## src/rtl/qpsk_bit_splitter_if.sv

```systemverilog
// Stream bundle for the QPSK bit splitter: serial bit input with
// valid/ready/last, paired-bit output with valid/ready/last/pad, and
// the running symbol count.
interface qpsk_bit_splitter_if #(
  parameter int COUNT_W = 16
);
  logic               in_bit;
  logic               in_valid;
  logic               in_last;
  logic               in_ready;
  logic               out_odd;
  logic               out_even;
  logic               out_valid;
  logic               out_ready;
  logic               out_last;
  logic               out_pad;
  logic [COUNT_W-1:0] sym_count;

  // Splitter side: consumes bits, produces pairs.
  modport slave (
    input  in_bit, in_valid, in_last, out_ready,
    output in_ready, out_odd, out_even, out_valid, out_last, out_pad, sym_count
  );

  // Environment side: produces bits, consumes pairs.
  modport master (
    output in_bit, in_valid, in_last, out_ready,
    input  in_ready, out_odd, out_even, out_valid, out_last, out_pad, sym_count
  );
endinterface

```

## src/rtl/qpsk_bit_splitter.sv

```systemverilog
// QPSK bit splitter: groups a serial bit stream into (odd, even) pairs for
// the I/Q mapper. An odd-length frame is closed with a zero-padded pair.
// One output register slot; a new pair may replace the outgoing one in the
// same cycle, so a continuously ready sink sees one pair per two bits.
module qpsk_bit_splitter #(
  parameter int COUNT_W = 16
) (
  input  logic                  clk,
  input  logic                  reset,
  qpsk_bit_splitter_if.slave    bus
);

  typedef enum logic [1:0] {
    WAIT_ODD  = 2'd0,
    WAIT_EVEN = 2'd1,
    PAD       = 2'd2
  } state_t;

  state_t             state;
  logic               held_bit;

  logic               vld_p1;
  logic               odd_p1;
  logic               even_p1;
  logic               last_p1;
  logic               pad_p1;
  logic [COUNT_W-1:0] sym_cnt;

  logic               in_ready;
  logic               slot_free;
  logic               in_hs;
  logic               out_hs;

  logic               load;
  logic               load_odd;
  logic               load_even;
  logic               load_last;
  logic               load_pad;

  // The output slot can take a new pair if it is empty or being drained now.
  assign slot_free = !vld_p1 || bus.out_ready;
  assign in_hs     = bus.in_valid && in_ready;
  assign out_hs    = vld_p1 && bus.out_ready;

  // Input acceptance depends on state; an even bit needs a free slot.
  always_comb begin
    in_ready = 1'b0;
    case (state)
      WAIT_ODD:  in_ready = 1'b1;
      WAIT_EVEN: in_ready = slot_free;
      PAD:       in_ready = 1'b0;
      default:   in_ready = 1'b0;
    endcase
  end

  // Decide whether the output slot is written this cycle and with what.
  always_comb begin
    load      = 1'b0;
    load_odd  = 1'b0;
    load_even = 1'b0;
    load_last = 1'b0;
    load_pad  = 1'b0;
    case (state)
      WAIT_ODD: begin
        if (in_hs && bus.in_last && slot_free) begin
          load      = 1'b1;
          load_odd  = bus.in_bit;
          load_last = 1'b1;
          load_pad  = 1'b1;
        end
      end
      WAIT_EVEN: begin
        if (in_hs) begin
          load      = 1'b1;
          load_odd  = held_bit;
          load_even = bus.in_bit;
          load_last = bus.in_last;
        end
      end
      PAD: begin
        if (slot_free) begin
          load      = 1'b1;
          load_odd  = held_bit;
          load_last = 1'b1;
          load_pad  = 1'b1;
        end
      end
      default: ;
    endcase
  end

  // ---- stage p0 -> p1: FSM, held odd bit, output slot and symbol counter
  always_ff @(posedge clk or negedge reset) begin
    if (!reset) begin
      state    <= WAIT_ODD;
      held_bit <= 1'b0;
      vld_p1   <= 1'b0;
      odd_p1   <= 1'b0;
      even_p1  <= 1'b0;
      last_p1  <= 1'b0;
      pad_p1   <= 1'b0;
      sym_cnt  <= '0;
    end else begin
      if (out_hs) begin
        sym_cnt <= sym_cnt + {{(COUNT_W-1){1'b0}}, 1'b1};
      end

      // A load wins over a drain so back-to-back pairs leave no bubble.
      if (load) begin
        vld_p1  <= 1'b1;
        odd_p1  <= load_odd;
        even_p1 <= load_even;
        last_p1 <= load_last;
        pad_p1  <= load_pad;
      end else if (out_hs) begin
        vld_p1  <= 1'b0;
      end

      case (state)
        WAIT_ODD: begin
          if (in_hs) begin
            held_bit <= bus.in_bit;
            if (!bus.in_last) begin
              state <= WAIT_EVEN;
            end else if (!slot_free) begin
              state <= PAD;
            end
          end
        end
        WAIT_EVEN: begin
          if (in_hs) begin
            state <= WAIT_ODD;
          end
        end
        PAD: begin
          if (slot_free) begin
            state <= WAIT_ODD;
          end
        end
        default: state <= WAIT_ODD;
      endcase
    end
  end

  assign bus.in_ready  = in_ready;
  assign bus.out_valid = vld_p1;
  assign bus.out_odd   = odd_p1;
  assign bus.out_even  = even_p1;
  assign bus.out_last  = last_p1;
  assign bus.out_pad   = pad_p1;
  assign bus.sym_count = sym_cnt;

endmodule

```

## src/flat_wrapper.sv

```systemverilog
// flat-port wrapper written by rule: the top's interface ports become plain ports
module qpsk_bit_splitter_flat 
#(
  parameter int COUNT_W = 16
)
  (clk, reset, bus_in_bit, bus_in_valid, bus_in_last, bus_out_ready, bus_in_ready, bus_out_odd, bus_out_even, bus_out_valid, bus_out_last, bus_out_pad, bus_sym_count);
  qpsk_bit_splitter_if #(.COUNT_W(COUNT_W)) bus_i ();
  input  logic clk;
  input  logic reset;
  input wire logic [$bits(bus_i.in_bit)-1:0] bus_in_bit;
  input wire logic [$bits(bus_i.in_valid)-1:0] bus_in_valid;
  input wire logic [$bits(bus_i.in_last)-1:0] bus_in_last;
  input wire logic [$bits(bus_i.out_ready)-1:0] bus_out_ready;
  output wire logic [$bits(bus_i.in_ready)-1:0] bus_in_ready;
  output wire logic [$bits(bus_i.out_odd)-1:0] bus_out_odd;
  output wire logic [$bits(bus_i.out_even)-1:0] bus_out_even;
  output wire logic [$bits(bus_i.out_valid)-1:0] bus_out_valid;
  output wire logic [$bits(bus_i.out_last)-1:0] bus_out_last;
  output wire logic [$bits(bus_i.out_pad)-1:0] bus_out_pad;
  output wire logic [$bits(bus_i.sym_count)-1:0] bus_sym_count;
  assign bus_i.in_bit = bus_in_bit;
  assign bus_i.in_valid = bus_in_valid;
  assign bus_i.in_last = bus_in_last;
  assign bus_i.out_ready = bus_out_ready;
  assign bus_in_ready = bus_i.in_ready;
  assign bus_out_odd = bus_i.out_odd;
  assign bus_out_even = bus_i.out_even;
  assign bus_out_valid = bus_i.out_valid;
  assign bus_out_last = bus_i.out_last;
  assign bus_out_pad = bus_i.out_pad;
  assign bus_sym_count = bus_i.sym_count;
  qpsk_bit_splitter #(.COUNT_W(COUNT_W)) u_core (.clk(clk), .reset(reset), .bus(bus_i));
endmodule
```

## config.mk

```make
export PLATFORM = ihp-sg13g2
export DESIGN_NAME = qpsk_bit_splitter_flat
export DESIGN_NICKNAME = d
export VERILOG_FILES = /design/src/rtl/qpsk_bit_splitter_if.sv /design/src/rtl/qpsk_bit_splitter.sv /design/src/flat_wrapper.sv
export SDC_FILE = /design/constraint.sdc
export NUM_CORES = 1
export LEC_CHECK = 0
export BUFFER_PORTS_ARGS = -buffer_cell sg13g2_buf_4
export CORE_AREA = 17 17 80 83
export CTS_CLUSTER_SIZE = 5
export DETAILED_ROUTE_END_ITERATION = 10
export DIE_AREA = 0 0 97 100
export GPL_ROUTABILITY_DRIVEN = 0
export PLACE_DENSITY_LB_ADDON = 0.12
export RECOVER_POWER = 50
export SYNTH_ARGS = -nofsm -noshare
export SYNTH_HDL_FRONTEND = slang
export SYNTH_SLANG_ARGS = --single-unit
```

## constraint.sdc

```tcl
create_clock -name clk -period 2.5 [get_ports clk]
set_input_delay 0.5 -clock clk [delete_from_list [all_inputs] [get_ports clk]]
set_output_delay 0.5 -clock clk [all_outputs]
set_load 0.02 [all_outputs]
```

# Word-level counts from Yosys, hierarchy flattened
# Index checks and enable logic that the tools add are counted.
dict set report word_totals {
  inputBits 6
  word_cells 47
  reg_bits 24
}
dict set report classes {
  n_addsub 1
  eq_ne 6
  reduce_logical 10
  mux 22
}
# op count
set op_table {}
lappend op_table {{16-bit by 1-bit adder with 16-bit output, second input constant} 1}
lappend op_table {{1-bit 2-to-1 mux} 11}
lappend op_table {{2-bit 2-to-1 mux} 5}
lappend op_table {{1-bit case mux with 3 select lines} 3}
lappend op_table {{2-bit by 1-bit inequality test with 1-bit output, second input constant} 3}
lappend op_table {{2-bit case mux with 3 select lines} 1}
lappend op_table {{1-bit logical AND} 4}
lappend op_table {{1-bit case mux with 2 select lines} 2}
lappend op_table {{4-bit AND reduction} 1}
lappend op_table {{3-bit inequality test, second input constant} 1}
lappend op_table {{2-bit by 1-bit equality test with 1-bit output, second input constant} 1}
lappend op_table {{2-bit equality test, second input constant} 1}
lappend op_table {{2-bit zero test} 1}
lappend op_table {{2-bit AND reduction} 1}
lappend op_table {{2-bit nonzero test} 1}
lappend op_table {{1-bit zero test} 1}
lappend op_table {{1-bit logical OR} 1}

# Longest topological paths before layout
dict set report logic_depth {
  ltp_word 9
  mapped_depth 5
  mapped_depth_nobuf 4
}

# Worst setup path after synthesis
# Ideal clock, no wire load.
dict set report synth_path {
  path_kind {input-to-reg}
  start {input port bus_out_ready}
  end {register u_core.sym_cnt[15] (netlist: u_core.bus.sym_count[15])}
  t_required_ps 2376
  arrival_ps 1211
  path_stages 4
  slack_ps 1164
  cell_sequence {nand4_1 > nor4_2 > nand4_1 > xnor2_1}
}
dict set report synth_between {
  elab_chain_len 1
}
# element line_no
set synth_lines {}
lappend synth_lines {{start, declared} flat_wrapper.sv:13} ;# input wire logic [$bits(bus_i.out_ready)-1:0] bus_out_ready;
lappend synth_lines {{1-bit logical AND} qpsk_bit_splitter.sv:43} ;# assign out_hs = vld_p1 && bus.out_ready;
lappend synth_lines {{end signal, assigned} qpsk_bit_splitter.sv:105} ;# sym_cnt <= sym_cnt + {{(COUNT_W-1){1'b0}}, 1'b1};
lappend synth_lines {{end, declared} qpsk_bit_splitter.sv:27} ;# logic [COUNT_W-1:0] sym_cnt;
# Every way passes these cells.
# A chain may end at the register's enable or synchronous reset.

# Worst setup path in the final report
dict set report layout_path {
  start {input port bus_out_ready}
  end {output port bus_in_ready}
}
dict set report layout_between {
  elab_chain_len 2
}
# element line_no
set layout_lines {}
lappend layout_lines {{1-bit logical OR} qpsk_bit_splitter.sv:41} ;# assign slot_free = !vld_p1 || bus.out_ready;
lappend layout_lines {{1-bit case mux with 2 select lines} qpsk_bit_splitter.sv:48} ;# case (state)
lappend layout_lines {{end, declared} flat_wrapper.sv:14} ;# output wire logic [$bits(bus_i.in_ready)-1:0] bus_in_ready;
# Every way passes these cells.

==> metrics.txt <==
Die Height 100 um; antenna violations before repair 0; sequential element share of the synthesized area 0.603; unrepaired setup endpoints after global routing false; Global Route Usage Sum 0.0484; Peak Freq 708 MHz; Final Setup Violations 0; DRC violation count after routing 0; CP Max Fanout 5; CTS tree built; placeable core area 3770 um^2; antenna diode count 0; total wirelength of the detailed-routed design 2980 um; CP startpoint kind input pin; number of max-fanout violations in the final report 0; status finished, final reports clean; most area-consuming cells after synthesis sg13g2_dfrbpq_1 (60%), sg13g2_xnor2_1 (8.9%), sg13g2_nand3_1 (3.3%), sg13g2_xor2_1 (3.0%), sg13g2_nand2_1 (2.6%); setup slack of the most critical reg-to-reg path 1.29 ns; total clock buffers created by CTS 5; count of hold-fix buffers inserted at cts 0; share of the clock period used by the worst path after layout 0.565; fraction of final layout cells with drive strength greater than 1 0.233; power density over the cells 406 nW/um^2; GRT Residual Overflow 0; Post-CTS Repair Setup Buffers 0; class of the most critical hold timing path flip-flop to flip-flop; Avg WL per Cell 22.4 um; Chip Width 97 um; insertion delay of the later-clocked pin in the worst-skew pair 0.20 ns; net count after synthesis 104; number of placement rows 16; IR Drop Worst-Case VDD 4.81 mV; shortest clock period the worst path allows after layout 1.41 ns; ratio of routed vias to standard cells 5.74; buffer depth of the longest clock path 2; CP Cell Sequence buf_1 -> nor2b_1 -> a21oi_1 -> buf_4; final non-filler cell area 2390 um^2; total number of yosys warnings 1; Post-DP Area 2360 um^2; Metal3 Wirelength 1360 um; slowest cell on the critical path sg13g2_nor2b_1; kind of capture point of the worst setup path output pin; TAP cells 0; number of failing hold endpoints at the final stage 0; headroom to the max-slew limit 0.904; CP bufs+invs 2; library cells used by synthesis 21; via count of the first global-routing pass 823; Synth Cell Area 1950 um^2; Detailed Place HPWL 2460 um; maximum level of the CTS H-tree 2; Synth area leader sg13g2_dfrbpq_1; largest stage delay on the critical path 0.11 ns; largest net degree at the start of global routing 9; number of nets in the layout 141; global-route wire length before repair 4920 um; remaining antenna violation count after routing 0; Leakage 0.0986 uW; worst setup path class input pin to output pin; router iterations before antenna repair 4; CTS sink cnt 24; wire length the detailed router placed on Metal2 1610 um; share of Yosys cell area claimed by the top area cell type 0.603; worst-margin pin slew 0.240 ns; pins over their slew limit 0; Syn-to-layout area delta 22.4%; post-synthesis instance total 98; max cap viols 0; Post-Syn Area per Cell 19.9 um^2; I/O Buffers 27; post-CTS clock slew at the launch and capture registers of the worst setup and hold paths 0.06 ns; arrival time at the worst endpoint 0.91 ns; most frequent cells in the layout sg13g2_buf_4 (24), sg13g2_dfrbpq_1 (24), sg13g2_xnor2_1 (12), sg13g2_buf_1 (8); drt initial violations 32; Initial Utilization 0.516; via total after detailed routing 764; family with the most delay on the worst path buffers and inverters; TNS Setup 0 ns; floorplan die area 9700 um^2; flops & latches, synth 24; worst clock skew on the final layout 0.0111 ns; ports placed on the boundary 28; clock tree root driver cell sg13g2_buf_2; post-CTS sizing 0; detailed-routed wire length on Metal4 3 um; required arrival time at the worst endpoint 2.00 ns
## state kept, by name (all words and copies together) (netlist names)
signal and count:
u_core.bus.out_even 1, u_core.bus.out_last 1, u_core.bus.out_odd 1, u_core.bus.out_pad 1
u_core.bus.out_valid 1, u_core.bus.sym_count 16, u_core.held_bit 1, u_core.state 2
## area by class of cell
class | instances | area (um^2)
inverter | 4 | 21.8
clock buffer | 5 | 45.4
multi-input combinational | 68 | 737
timing repair buffer | 32 | 406
sequential | 24 | 1180
fill | 200 | 1390
## cells by family (layout without fill, tap and decap cells)
family / count (synthesis) / count (layout) / share of synthesized area
AOI/OAI and AO/OA: 11 / 11 / 0.0549
and+or+nand+nor: 39 / 39 / 0.185
muxes: 2 / 2 / 0.0186
xor gates and xnor gates: 16 / 16 / 0.119
buffers and inverters: 6 / 41 / 0.0186
DFF: 24 / 24 / 0.603
## metal layers
| metal | vias to the layer above | part of all wire | track usage |
|---|---|---|---|
| Metal5 | - | 0 | 0 |
| Metal4 | 0 | 0.0010 | 0 |
| Metal3 | 2 | 0.46 | 0.0794 |
| Metal2 | 338 | 0.54 | 0.120 |
| Metal1 | 424 | - | - |
## through the flow
stage               utilization  power (uW)  hold slack, ns  setup slack (ns)  cells
floorplan                     -         758           0.310              1.16     98
CTS                       0.638         977           0.305              1.12    133
global route              0.632        1010           0.322              1.04    133
detailed placement        0.626         869           0.286             0.967    128
global placement          0.626         864           0.281              1.03    128
finish                    0.632         968           0.305              1.09    133
## cells in the mapped netlist, drive strengths merged
master,count
a21o,1
a21oi,3
a22oi,2
and4,1
buf,2
dfrbpq,24
inv,4
mux2,2
nand2,7
nand2b,3
nand3,7
nand3b,2
nand4,3
nor2,7
nor2b,2
nor3,5
nor4,1
o21ai,5
or2,1
xnor2,12
xor2,4
## path summary, 6_finish.rpt
kind / from / to / cells after the start
max: bus_out_ready / bus_in_ready / 4
min: u_core.bus.sym_count[8]$_DFFE_PN0P_ / u_core.bus.sym_count[8]$_DFFE_PN0P_ / 1
max reg2reg: u_core.bus.out_valid$_DFFE_PN0P_ / u_core.bus.sym_count[15]$_DFFE_PN0P_ / 4
min reg2reg: u_core.bus.sym_count[8]$_DFFE_PN0P_ / u_core.bus.sym_count[8]$_DFFE_PN0P_ / 1
max in group asynchronous: reset / u_core.bus.sym_count[7]$_DFFE_PN0P_ / 3
min in group asynchronous: reset / u_core.bus.out_last$_DFFE_PN0P_ / 1
## worst register-to-register path, stage delays in order, from the launching register on
cell	delay, ns
sg13g2_dfrbpq_1	0.25
sg13g2_nand4_1	0.26
sg13g2_nor4_2	0.26
sg13g2_nand4_1	0.19
sg13g2_xnor2_1	0.13
## where the power goes
| group | switching (uW) | total [uW] | internal [uW] |
|---|---|---|---|
| Combinational | 90.5 | 196 | 105 |
| Sequential | 46.8 | 657 | 610 |
| Clock | 75.0 | 115 | 40.1 |
(Power assumes the default switching activity.)
